## src/rtl/divider_seq_16x8.sv

```systemverilog
`default_nettype none
// +--------------------------------------------------------------------------+
// | Module      : divider_seq_16x8                                           |
// | Description : Sequential 16-bit / 8-bit unsigned restoring divider with  |
// |               a valid/ready handshake on both sides. It performs one     |
// |               quotient bit per clock, MSB first.                         |
// | Config      : define DIV_ZERO_CHECK_EN to short-cut a zero divisor and   |
// |               report it on div_by_zero. Otherwise the full 16 steps run  |
// |               and div_by_zero is tied to 0.                              |
// | Revision    : 1.0 - initial release                                      |
// +--------------------------------------------------------------------------+
module divider_seq_16x8 (
  input  logic        clk,
  input  logic        rst_n,
  input  logic        in_valid,
  output logic        in_ready,
  input  logic [15:0] dividend,
  input  logic [7:0]  divisor,
  output logic        out_valid,
  input  logic        out_ready,
  output logic [15:0] quotient,
  output logic [7:0]  remainder,
  output logic        div_by_zero
);

  typedef enum logic [1:0] {
    IDLE = 2'd0,
    BUSY = 2'd1,
    DONE = 2'd2
  } state_t;

  // The finishing edge comes after the 16th step. It is the 17th edge after acceptance.
  localparam logic [4:0] c_last_step = 5'd16;

  state_t      r_state;
  state_t      w_state_nxt;

  // The dividend shifts out of the top of r_dvd_q while quotient bits shift in
  // at the bottom. After 16 steps the register holds the quotient.
  logic [15:0] r_dvd_q;
  logic [7:0]  r_divisor;
  logic [7:0]  r_rem;
  logic [4:0]  r_count;
  logic [15:0] r_quotient;
  logic [7:0]  r_remainder;

  logic [8:0]  w_rem9;
  logic        w_ge;
  logic [7:0]  w_diff;
  logic [7:0]  w_rem_nxt;
  logic        w_zero_skip;
  logic        w_finish;

  // One restoring step: bring in the next dividend bit, then subtract if the divisor fits.
  always_comb begin
    w_rem9    = {r_rem, r_dvd_q[15]};
    w_ge      = (w_rem9 >= {1'b0, r_divisor});
    // Once w_ge holds, the true difference is below the divisor. The low
    // byte of the 9-bit subtraction is therefore exact.
    w_diff    = w_rem9[7:0] - r_divisor;
    w_rem_nxt = w_ge ? w_diff : w_rem9[7:0];
  end

`ifdef DIV_ZERO_CHECK_EN
  // A zero divisor spends a single cycle in BUSY without stepping.
  assign w_zero_skip = (r_divisor == 8'd0);
`else
  assign w_zero_skip = 1'b0;
`endif

  assign w_finish = (r_count == c_last_step) || w_zero_skip;

  // State register.
  always_ff @(posedge clk or negedge rst_n) begin
    if (!rst_n) begin
      r_state <= IDLE;
    end else begin
      r_state <= w_state_nxt;
    end
  end

  // Next-state logic and handshake outputs.
  always_comb begin
    w_state_nxt = r_state;
    in_ready    = 1'b0;
    out_valid   = 1'b0;
    case (r_state)
      IDLE: begin
        in_ready = 1'b1;
        if (in_valid) begin
          w_state_nxt = BUSY;
        end
      end
      BUSY: begin
        if (w_finish) begin
          w_state_nxt = DONE;
        end
      end
      DONE: begin
        out_valid = 1'b1;
        if (out_ready) begin
          w_state_nxt = IDLE;
        end
      end
      default: w_state_nxt = IDLE;
    endcase
  end

  // Datapath: latch operands on acceptance, iterate in BUSY, publish the result on completion.
  always_ff @(posedge clk or negedge rst_n) begin
    if (!rst_n) begin
      r_dvd_q     <= 16'd0;
      r_divisor   <= 8'd0;
      r_rem       <= 8'd0;
      r_count     <= 5'd0;
      r_quotient  <= 16'd0;
      r_remainder <= 8'd0;
    end else begin
      case (r_state)
        IDLE: begin
          if (in_valid) begin
            r_dvd_q   <= dividend;
            r_divisor <= divisor;
            r_rem     <= 8'd0;
            r_count   <= 5'd0;
          end
        end
        BUSY: begin
          if (w_zero_skip) begin
            r_quotient  <= 16'hFFFF;
            r_remainder <= r_dvd_q[7:0];
          end else if (w_finish) begin
            r_quotient  <= r_dvd_q;
            r_remainder <= r_rem;
          end else begin
            r_rem   <= w_rem_nxt;
            r_dvd_q <= {r_dvd_q[14:0], w_ge};
            r_count <= r_count + 5'd1;
          end
        end
        default: ;
      endcase
    end
  end

`ifdef DIV_ZERO_CHECK_EN
  logic r_div_by_zero;

  // The zero flag is updated together with the result and held like it.
  always_ff @(posedge clk or negedge rst_n) begin
    if (!rst_n) begin
      r_div_by_zero <= 1'b0;
    end else if (r_state == BUSY && w_finish) begin
      r_div_by_zero <= w_zero_skip;
    end
  end

  assign div_by_zero = r_div_by_zero;
`else
  assign div_by_zero = 1'b0;
`endif

  assign quotient  = r_quotient;
  assign remainder = r_remainder;

endmodule
`default_nettype wire

```

## config.mk

```make
export PLATFORM = asap7
export DESIGN_NAME = divider_seq_16x8
export DESIGN_NICKNAME = d
export VERILOG_FILES = /design/src/rtl/divider_seq_16x8.sv
export SDC_FILE = /design/constraint.sdc
export NUM_CORES = 1
export LEC_CHECK = 0
export BUFFER_PORTS_ARGS = -buffer_cell BUFx2_ASAP7_75t_R
export CORE_MARGIN = 1.2
export CORE_UTILIZATION = 55
export CORNER = TC
export DETAILED_ROUTE_END_ITERATION = 6
export PLACE_DENSITY = 0.85
export SLEW_MARGIN = 20
export SYNTH_ARGS = -nofsm -noshare
export SYNTH_HDL_FRONTEND = slang
export SYNTH_SLANG_ARGS = --single-unit
```

## constraint.sdc

```tcl
# times in ps, capacitances in fF
create_clock -name clk -period 370 [get_ports clk]
set_clock_uncertainty 10 [all_clocks]
set_input_delay 74 -clock clk [delete_from_list [all_inputs] [get_ports clk]]
set_output_delay 74 -clock clk [all_outputs]
set_load 5 [all_outputs]
```

; After elaboration in Yosys (flattened, before gate mapping)
; Cells that the tools add are included.
[classes]
n_addsub = 2
n_lt_le_gt_ge = 1
n_eq_ne = 7
n_mux = 16
reduce_logical = 6
[op_table]
columns = cell, count
row1 = two-way mux 16 bit, 2
row2 = case mux 16 bit (2 select lines), 1
row3 = two-way mux 8 bit, 3
row4 = case mux 8 bit (2 select lines), 1
row5 = two-way mux 5 bit, 2
row6 = case mux 5 bit (2 select lines), 1
row7 = >= comparator 9 x 8 -> 1 bit, 1
row8 = "inequality test 2 bit, second input constant", 4
row9 = subtractor 8 bit, 1
row10 = two-way mux 2 bit, 3
row11 = case mux 2 bit (3 select lines), 1
row12 = AND reduction 3 bit, 2
row13 = "adder 5 x 1 -> 5 bit, second input constant", 1
row14 = "== test 5 bit, second input constant", 1
row15 = AND reduction 2 bit, 2
row16 = "== test 2 x 1 -> 1 bit, second input constant", 1
row17 = "== test 2 bit, second input constant", 1
row18 = logical NOT 2 bit, 1
row19 = two-way mux 1 bit, 2
row20 = nonzero test 2 bit, 1
[word_totals]
ff_bits = 63
input_bits = 28
output_inout_bits = 27

; Depth between registers and ports, before layout
; Gate-level depths: netlist of run 1.
[depth]
ltp_word = 4
depth_mapped = 10
depth_no_buf = 10

; Worst setup path after synthesis of run 1
; Ideal clock, no wire load.
[synth_timing]
path_type = flip-flop to flip-flop
start = register r_dvd_q[15]
end = register r_rem[4]
t_arrival_ps = 300.1
path_slack_ps = 32.6
path_stages_with_launch = 10
path_buffers = 0
path_cell_list = DFFASRHQNx1 AND2x2 FAx1 INVx1 MAJx2 MAJx2 XNOR2x2 AO21x1 XNOR2x1 OAI22x1
[synth_between]
elab_chain_cells = 4
elab_cells_between_ends = 5
cone_classes = add/sub (1) / order compare (1) / mux (3)
[synth_rtl]
columns = item, line
row1 = "start, declared", 40  ; logic [15:0] r_dvd_q;
row2 = "start signal, assigned", 122  ; r_dvd_q <= dividend;
row3 = "start signal, assigned", 137  ; r_dvd_q <= {r_dvd_q[14:0], w_ge};
row4 = subtractor 8 bit or >= comparator 9 x 8 -> 1 bit (tied branches), "60, 57"
row5 = two-way mux 8 bit *, 61  ; w_rem_nxt = w_ge ? w_diff : w_rem9[7:0];
row6 = two-way mux 8 bit *, 132  ; end else if (w_finish) begin
row7 = case mux 8 bit (2 select lines) *, 119  ; case (r_state)
row8 = "end signal, assigned", 136  ; r_rem <= w_rem_nxt;
row9 = "end, declared", 42  ; logic [7:0] r_rem;
; Every way passes the cells marked *; elsewhere a longest branch is shown, timed or not. The select of a mux whose other input is x is not followed.
; A chain may end at the register's enable or synchronous reset.

; Worst setup path after layout of run 1
[layout_timing]
start = register r_rem[4]
end = register r_rem[5]
[layout_between]
elab_chain_cells = 4
elab_cells_between_ends = 5
cone_classes = add/sub (1) / order compare (1) / mux (3)
[layout_rtl]
columns = item, line
row1 = subtractor 8 bit or >= comparator 9 x 8 -> 1 bit (tied branches), "60, 57"
row2 = two-way mux 8 bit *, 61
row3 = two-way mux 8 bit *, 132
row4 = case mux 8 bit (2 select lines) *, 119
; Marked as above.

==> results.py, run 1 <==
metrics = {
    "synth": {
        "ys_top_cells_by_area": "DFFASRHQNx1 (48%), NAND2x1 (6.5%), OA21x2 (5.1%)",
        "postSynthRegisterBits": 63,
        "synth_top_area_share": 0.477,
        "syn_area_um2": 50.1,
        "postSynthAreaPerCell_um2": 0.147,
        "ys_types": 44,
        "syn_inst": 340,
        "synth_top_area_cell": "DFFASRHQNx1",
        "yosys_warnings": 1,
        "ys_seq_area_frac": 0.477,
    },
    "layout": {
        "layout.nets": 487,
        "fillers": 425,
        "drive_above_1_share": 0.339,
        "final_cells": 531,
        "multi_input_area_um2": 22.0,
        "area_delta_synth_final_pct": 19.0,
        "seqCellArea_um2": 23.9,
        "insertedDiodeCount": 0,
    },
    "grt": {
        "grt_pass1_vias": 3178,
        "grt_max_degree": 36,
        "grt_pass1_wl_um": 1500,
        "use_m2": 0.192,
        "busiest_layer": "M2",
        "grt.total_usage": 0.0828,
        "gr-usage-m3": 0.159,
        "grt-ovfl-total": 0,
        "use_m4": 0.0255,
    },
    "place": {
        "dp.cells": 515,
        "io_buffer_count": 53,
        "gp_congestion": 0.539,
        "dp_hpwl_um": 685,
    },
    "critical_path": {
        "cp.arrival_ps": 388,
        "path_delay_family": "simple AND/OR/NAND/NOR gates",
        "crit_slowest_cell": "DFFASRHQNx1",
        "crit_chain": "XNOR2x1 > AND2x4 > AND5x1 > OAI21x1 > NAND2x2 > OA211x2 > AO221x2",
        "crit_buf_inv": 0,
        "cp_max_fo": 7,
        "start_kind": "flop",
        "cp_slowest_stage_delay_ps": 95,
        "end_kind": "flop",
        "reg2reg_slack_ps": 18,
        "critical_path_class": "flop to flop",
        "crit_required_ps": 406,
    },
    "floorplanning": {
        "coreArea_um2": 86.8,
        "ioPinCount": 55,
        "die_h_um": 11.9,
        "die_w_um": 11.9,
        "start_util": 0.577,
        "die-area_um2": 143,
        "row_count": 34,
    },
    "routing": {
        "first_pass_iters": 4,
        "ant_nets": 0,
        "drt_wl_total_um": 923,
        "avgViaCountPerCell": 6.53,
        "route.detailed.drc": 0,
        "vias": 3469,
        "post_drt_wl_per_cell_um": 1.74,
        "drtIter0Drc": 134,
    },
    "clock_tree": {
        "cts_buffers": 9,
        "clk_pin_slew_ps": 33,
        "postCtsSetupRepairBufs": 0,
        "clock_latency_ps": 64,
        "clk_path_buf_depth": 2,
        "cts-resized-gates": 0,
        "clockRootBuffer": "BUFx2",
        "htreeDepth": 3,
        "cts_hold_buf": 0,
        "cts_tree": "done",
        "cts_sinks": 63,
    },
    "timing": {
        "slew_viol_final": 0,
        "final.setup.tns_ps": 0,
        "max_freq_mhz": 2840,
        "tightest_slew_ps": 132,
        "hold_ws_ps": 15.9,
        "finalSetupViolCount": 0,
        "slew_headroom": 0.588,
        "rsz0062_at_grt": "no",
        "period_minus_slack_ps": 352,
        "fin_crit_sh": 0.953,
        "hold_viol": 0,
    },
    "run": {
        "max_cap_violations": 0,
    },
    "power_and_ir_drop": {
        "peakVddDrop_uv": 6210,
        "leakage_nw": 37.5,
        "p_per_area_nw_per_um2": 22800,
    },
    "min_path": {
        "min_path_type": "input pin to flop",
    },
    "status": {
        "status": "complete, no violations",
    },
}
[layout make-up]
class | count | share of cell area
Clock buffer | 12 | 0.0203
Clock inverter | 4 | 0.00538
Inverter | 56 | 0.0426
Multi-Input combinational cell | 200 | 0.369
Sequential cell | 63 | 0.401
Tap cell | 68 | 0.0333
Tie cell | 64 | 0.0470
Timing Repair Buffer | 64 | 0.0819
[kinds of logic (layout without fill, tap and decap cells)]
group	Yosys count	in the layout	share of synthesized area
and+or+nand+nor	76	76	0.140
other	2	64	0.00175
adders and majority gates	3	3	0.00932
buffers and inverters	75	136	0.0824
DFF	63	63	0.477
AOI/OAI and AO/OA	104	104	0.233
xor gates and xnor gates	17	17	0.0565
[path summary, 6_finish.rpt]
check	from	endpoint	cells past startpoint
max in group asynchronous	rst_n	r_dvd_q[8]$_DFFE_PN0P_	2
hold reg to reg	r_dvd_q[12]$_DFFE_PN0P_	r_dvd_q[12]$_DFFE_PN0P_	1
hold / removal	divisor[5]	r_divisor[5]$_DFFE_PN0P_	2
min in group asynchronous	rst_n	r_divisor[5]$_DFFE_PN0P_	1
setup / recovery	r_rem[4]$_DFFE_PN0P_	r_rem[5]$_DFFE_PN0P_	7
setup reg to reg	r_rem[4]$_DFFE_PN0P_	r_rem[5]$_DFFE_PN0P_	7
[layer usage]
layer | wire (um) | vias up
M7 | 0 | -
M3 | 436 | 243
M2 | 324 | 1897
M6 | 0 | 0
M1 | - | 1292
M5 | 43 | 0
M4 | 118 | 37
[placed cells by master, fill, tap and decap left out, types with 4 or more instances in the layout]
cell type,instances
DFFASRHQNx1,63
TIEHIx1,63
BUFx2,62
INVx1,52
NAND2x1,37
AO21x1,28
OA21x2,25
AND2x2,15
AO32x1,12
OA211x2,10
BUFx3,10
XNOR2x2,9
AND3x1,7
XNOR2x1,7
AOI21x1,6
NOR2x1,4
AO22x2,4
OAI21x1,4
[synthesized netlist by cell type, drive strengths merged]
cell and count:
MAJ 2, NAND3 1, DFFASRHQN 63, BUF 19, OAI21 4, AO21 29
NOR2 4, FA 1, AOI211 2, AO32 12, OA211 10, TIEHI 1
XOR2 1, AO221 3, OR3 2, AO211 1, TIELO 1, AND4 3
OR4 1, AOI21 6, OR2 2, AND2 16, AND3 7, AO22 7
INV 56, NOR3 1, NAND2 38, AOI22 1, XNOR2 16, OAI22 2
AOI221 2, AND5 1, OA21 25
[power by group]
group          total (mW)  internal, mW  leakage, nW  switching [mW]
combinational       0.786         0.387         24.9           0.399
sequential          0.438         0.349         10.9          0.0886
clock               0.135        0.0585         1.76          0.0765
[per-stage QoR]
stage | util | instance area [um2] | power [mW] | worst slack, ps
3_3_place_gp | 0.669 | 58.1 | 1.21 | 30.3
2_1_floorplan | - | 52.8 | 1.12 | 32.6
6_report | 0.687 | 59.6 | 1.36 | 17.5
3_5_place_dp | 0.669 | 58.1 | 1.23 | 28.3
5_1_grt | 0.687 | 59.6 | 1.41 | 4.08
4_1_cts | 0.687 | 59.6 | 1.36 | 21.3
[flip-flops by register name, summed over array words and instances, names as in the netlist]
| signal | count |
|---|---|
| quotient | 16 |
| r_count | 5 |
| r_divisor | 8 |
| r_dvd_q | 16 |
| r_rem | 8 |
| r_state | 2 |
| remainder | 8 |
Note: power is estimated with default switching activity, not from simulation.
==> run 2: changes to the inputs <==
--- a/config.mk
+++ b/config.mk
@@ -9,6 +9,7 @@
 export CORE_MARGIN = 1.2
 export CORE_UTILIZATION = 55
 export CORNER = TC
+export CTS_BUF_LIST = BUFx4_ASAP7_75t_R BUFx8_ASAP7_75t_R
 export DETAILED_ROUTE_END_ITERATION = 6
 export PLACE_DENSITY = 0.85
 export SLEW_MARGIN = 20
==> results.py, run 2 (synthesis results as in run 1) <==
metrics = {
    "layout": {
        "insertedDiodeCount": 0,
        "area_delta_synth_final_pct": 19.2,
        "drive_above_1_share": 0.339,
        "utilization": 0.688,
        "layout_common_cells": "DFFASRHQNx1 (63), TIEHIx1 (63), BUFx2 (53), INVx1 (52), NAND2x1 (37)",
        "layout.nets": 487,
    },
    "power_and_ir_drop": {
        "p_per_area_nw_per_um2": 22900,
        "combPwrFrac": 0.574,
        "peakVddDrop_uv": 6500,
        "power_mw": 1.37,
        "clockPowerShare": 0.105,
        "seq_power_share": 0.321,
        "power_switching_mw": 0.564,
        "switching_share": 0.412,
        "power.internal_mw": 0.804,
        "leakage_nw": 37.7,
    },
    "min_path": {
        "min_path_type": "input pin to flop",
        "worstHoldStart": "divisor[5]",
        "whs_path_depth": 2,
        "hold_path_end": "r_divisor[5]$_DFFE_PN0P_",
    },
    "grt": {
        "grt_pass1_wl_um": 1490,
        "grt-ovfl-total": 0,
        "grt_max_degree": 36,
        "grt_pass1_vias": 3216,
        "grt.total_usage": 0.0824,
    },
    "floorplanning": {
        "ioPinCount": 55,
        "coreArea_um2": 86.8,
        "row_count": 34,
        "die_h_um": 11.9,
        "start_util": 0.577,
        "die-area_um2": 143,
        "die_w_um": 11.9,
    },
    "critical_path": {
        "reg2regPathDepth": 7,
        "critical_path_class": "flop to flop",
        "crit_required_ps": 404,
        "start_kind": "flop",
        "r2r_end": "r_rem[5]$_DFFE_PN0P_",
        "reg2reg_slack_ps": 21,
        "end_kind": "flop",
        "cp_max_fo": 7,
        "cp.arrival_ps": 383,
        "r2r_start": "r_rem[3]$_DFFE_PN0P_",
    },
    "clock_tree": {
        "clockRootBuffer": "BUFx4",
        "postCtsSetupRepairBufs": 0,
        "clk_pin_slew_ps": 22,
        "cts_sinks": 63,
        "cts-resized-gates": 0,
        "cts_tree": "done",
        "htreeDepth": 3,
        "cts_buffers": 9,
        "cts_hold_buf": 0,
        "clk_path_buf_depth": 2,
        "clock_latency_ps": 62,
    },
    "run": {
        "max_cap_violations": 0,
    },
    "timing": {
        "tightest_slew_ps": 131,
        "hold_viol": 0,
        "fin_crit_sh": 0.944,
        "slew_headroom": 0.589,
        "finalWorstSetupSlack_ps": 20.8,
        "slew_viol_final": 0,
        "max_freq_mhz": 2860,
        "finalSetupViolCount": 0,
        "rsz0062_at_grt": "no",
        "period_minus_slack_ps": 349,
        "final.setup.tns_ps": 0,
    },
    "routing": {
        "post_drt_wl_per_cell_um": 1.73,
        "first_pass_iters": 4,
        "ant_nets": 0,
        "vias": 3486,
        "drt_wl_total_um": 919,
        "route.detailed.drc": 0,
        "drtIter0Drc": 166,
        "avgViaCountPerCell": 6.56,
    },
    "place": {
        "pre_cts_slack_ps": 28.3,
        "io_buffer_count": 53,
        "dp_hpwl_um": 685,
        "gp_congestion": 0.539,
    },
    "status": {
        "status": "complete, no violations",
    },
}
## run 2: worst max-delay path by stage
stage / startpoint / to / slack, ps / cells after the start
CTS: r_rem[4]$_DFFE_PN0P_ / r_rem[5]$_DFFE_PN0P_ / 24 / 7
floorplan: r_dvd_q[15]$_DFFE_PN0P_ / r_rem[4]$_DFFE_PN0P_ / 33 / 9
finish: r_rem[3]$_DFFE_PN0P_ / r_rem[5]$_DFFE_PN0P_ / 21 / 7
global route: r_divisor[0]$_DFFE_PN0P_ / r_rem[6]$_DFFE_PN0P_ / 8 / 10
global placement: r_rem[4]$_DFFE_PN0P_ / r_rem[0]$_DFFE_PN0P_ / 30 / 7
detailed placement: r_rem[4]$_DFFE_PN0P_ / r_rem[5]$_DFFE_PN0P_ / 28 / 7
## run 2: power by group through the flow
stage	Combinational (mW)	Sequential [mW]	Clock (mW)
after global routing	0.822	0.445	0.152
after detailed placement	0.783	0.444	0
after floorplan	0.690	0.427	0
after CTS	0.785	0.438	0.144
final	0.786	0.438	0.144
after global placement	0.772	0.442	0
## run 2: layer usage
metal  part of all wire  global-route usage  wire length, um  vias to the layer above
M1                    -                   -                -                     1290
M2                 0.35               0.190              320                     1905
M3                 0.47               0.158              428                      251
M4                 0.14              0.0272              127                       40
M5                0.046              0.0313               42                        0
M6                    0                   0                0                        0
M7                    0                   0                0                        -
## run 2: area by class of cell
type,count,area (um2)
multi-input combinational,200,22.0
timing repair buffer,64,4.88
tap,68,1.98
sequential,63,23.9
fill,418,27.0
inverter,56,2.54
clock buffer,11,1.27
clock inverter,5,0.379
tie,64,2.80
## run 2: critical path, stage by stage, from the launching register on
cell         delay, ps
DFFASRHQNx1         86
INVx1               33
AO211x2             36
AND5x1              44
OAI21x1             31
NAND2x2             34
OA211x2             33
AO221x2             21
## run 2: through the flow
stage / area (um2) / hold slack, ps / std cells
after floorplan: 52.8 / 42.8 / 402
after CTS: 59.7 / 20.5 / 531
after detailed placement: 58.1 / 54.4 / 515
after global routing: 59.7 / 19.2 / 531
after global placement: 58.1 / 53.4 / 515
final: 59.7 / 21.1 / 531
==> run 3: changes to the inputs <==
--- a/config.mk
+++ b/config.mk
@@ -6,12 +6,13 @@
 export NUM_CORES = 1
 export LEC_CHECK = 0
 export BUFFER_PORTS_ARGS = -buffer_cell BUFx2_ASAP7_75t_R
-export CORE_MARGIN = 1.2
+export CORE_MARGIN = 1
 export CORE_UTILIZATION = 55
 export CORNER = TC
 export CTS_BUF_LIST = BUFx4_ASAP7_75t_R BUFx8_ASAP7_75t_R
 export DETAILED_ROUTE_END_ITERATION = 6
 export PLACE_DENSITY = 0.85
+export RECOVER_POWER = 50
 export SLEW_MARGIN = 20
 export SYNTH_ARGS = -nofsm -noshare
 export SYNTH_HDL_FRONTEND = slang
==> results.py, run 3 (synthesis results as in run 1) <==
metrics = {
    "routing": {
        "drtIter0Drc": 95,
        "drt_wl_total_um": 886,
        "vias": 3398,
        "first_pass_iters": 3,
        "ant_nets": 0,
        "wl_m4_um": 90,
        "post_drt_wl_per_cell_um": 1.67,
        "top_layer": "M5",
        "m2_length_um": 321,
        "avgViaCountPerCell": 6.39,
        "wl_m3_um": 442,
        "route.detailed.drc": 0,
    },
    "timing": {
        "hold_viol": 0,
        "slew_viol_final": 0,
        "tightest_slew_ps": 146,
        "period_minus_slack_ps": 357,
        "hold_ws_ps": 18.9,
        "final.setup.tns_ps": 0,
        "finalWorstSetupSlack_ps": 13.2,
        "finalSetupViolCount": 0,
        "fin_crit_sh": 0.964,
        "rsz0062_at_grt": "no",
        "max_freq_mhz": 2800,
        "slew_headroom": 0.543,
    },
    "grt": {
        "grt_pass1_wl_um": 1470,
        "grt_max_degree": 35,
        "grt.total_usage": 0.0846,
        "grt-ovfl-total": 0,
        "grt_pass1_vias": 3148,
    },
    "clock_tree": {
        "htreeDepth": 3,
        "clk_pin_slew_ps": 23,
        "cts_sinks": 63,
        "postCtsSetupRepairBufs": 0,
        "cts_buffers": 9,
        "cts_tree": "done",
        "clock_latency_ps": 62,
        "cts-resized-gates": 0,
        "clockRootBuffer": "BUFx4",
        "clk_path_buf_depth": 2,
        "cts_hold_buf": 0,
    },
    "place": {
        "gp_congestion": 0.529,
        "pre_cts_slack_ps": 16.8,
        "dp_hpwl_um": 668,
        "io_buffer_count": 53,
        "placed_cell_area_um2": 58.0,
        "dp.cells": 516,
    },
    "power_and_ir_drop": {
        "peakVddDrop_uv": 6360,
        "switching_share": 0.417,
        "power.internal_mw": 0.789,
        "leakage_nw": 37.1,
        "seq_power_share": 0.327,
        "combPwrFrac": 0.576,
        "clockPowerShare": 0.097,
        "power_switching_mw": 0.564,
        "p_per_area_nw_per_um2": 22800,
        "power_mw": 1.35,
    },
    "floorplanning": {
        "row_count": 35,
        "die-area_um2": 133,
        "die_h_um": 11.5,
        "start_util": 0.558,
        "coreArea_um2": 89.8,
        "ioPinCount": 55,
        "die_w_um": 11.5,
    },
    "layout": {
        "layout_common_cells": "DFFASRHQNx1 (63), TIEHIx1 (63), BUFx2 (55), INVx1 (52), NAND2x1 (37)",
        "insertedDiodeCount": 0,
        "design_area_um2": 59.4,
        "drive_above_1_share": 0.338,
        "area_delta_synth_final_pct": 18.6,
        "utilization": 0.662,
        "layout.nets": 486,
        "fillers": 452,
        "final_cells": 532,
    },
    "run": {
        "max_cap_violations": 0,
    },
    "critical_path": {
        "cp.arrival_ps": 391,
        "reg2reg_slack_ps": 13,
        "r2r_end": "r_rem[5]$_DFFE_PN0P_",
        "critical_path_class": "flop to flop",
        "cp_max_fo": 7,
        "crit_required_ps": 405,
        "reg2regPathDepth": 7,
        "end_kind": "flop",
        "start_kind": "flop",
        "r2r_start": "r_rem[3]$_DFFE_PN0P_",
    },
    "status": {
        "status": "complete, no violations",
    },
    "min_path": {
        "min_path_type": "input pin to async pin",
    },
}
==> run 3: changes by cell type in the layout (fill, tap and decap cells not counted), moves of 2 or more <==
cell,before,now
BUFx8,2,0
BUFx3,10,8
INVx2,4,6
BUFx2,53,55
INVx3,3,1
==> run 3: how the worst max path moves through the flow <==
| stage | from | to | slack (ps) | cells after the start |
|---|---|---|---|---|
| after floorplan | r_dvd_q[15]$_DFFE_PN0P_ | r_rem[4]$_DFFE_PN0P_ | 33 | 9 |
| after global placement | r_rem[3]$_DFFE_PN0P_ | r_rem[5]$_DFFE_PN0P_ | 22 | 7 |
| after detailed placement | r_rem[3]$_DFFE_PN0P_ | r_rem[5]$_DFFE_PN0P_ | 17 | 7 |
| after CTS | r_rem[3]$_DFFE_PN0P_ | r_rem[5]$_DFFE_PN0P_ | 14 | 7 |
| after global routing | r_rem[3]$_DFFE_PN0P_ | r_rem[5]$_DFFE_PN0P_ | 4 | 7 |
| final | r_rem[3]$_DFFE_PN0P_ | r_rem[5]$_DFFE_PN0P_ | 13 | 7 |
==> run 3: power by group through the flow <==
| stage | sequential, mW | combinational (mW) | clock (mW) |
|---|---|---|---|
| floorplan | 0.427 | 0.690 | 0 |
| global placement | 0.445 | 0.766 | 0 |
| detailed placement | 0.448 | 0.778 | 0 |
| CTS | 0.442 | 0.780 | 0.131 |
| global route | 0.449 | 0.812 | 0.138 |
| finish | 0.442 | 0.780 | 0.131 |
==> run 3: critical path: stages (launching register included) <==
cell         delay, ps
DFFASRHQNx1         91
INVx1               37
AO211x2             37
AND5x1              44
OAI21x1             30
NAND2x2             34
OA211x2             33
AO221x2             21
==> run 3: area by class of cell <==
cell class / count / area (um2) / share of cell area
clock buffer: 10 / 1.02 / 0.0172
clock inverter: 6 / 0.437 / 0.00736
inverter: 56 / 2.54 / 0.0427
multi-input combinational: 200 / 22.0 / 0.370
sequential: 63 / 23.9 / 0.402
tap: 70 / 2.04 / 0.0344
tie: 64 / 2.80 / 0.0471
timing repair buffer: 63 / 4.71 / 0.0793
==> run 3: layer usage <==
| layer | up-vias | GRT usage |
|---|---|---|
| M7 | - | 0 |
| M6 | 0 | 0 |
| M5 | 0 | 0.0319 |
| M4 | 40 | 0.0206 |
| M3 | 235 | 0.164 |
| M2 | 1835 | 0.201 |
| M1 | 1288 | - |
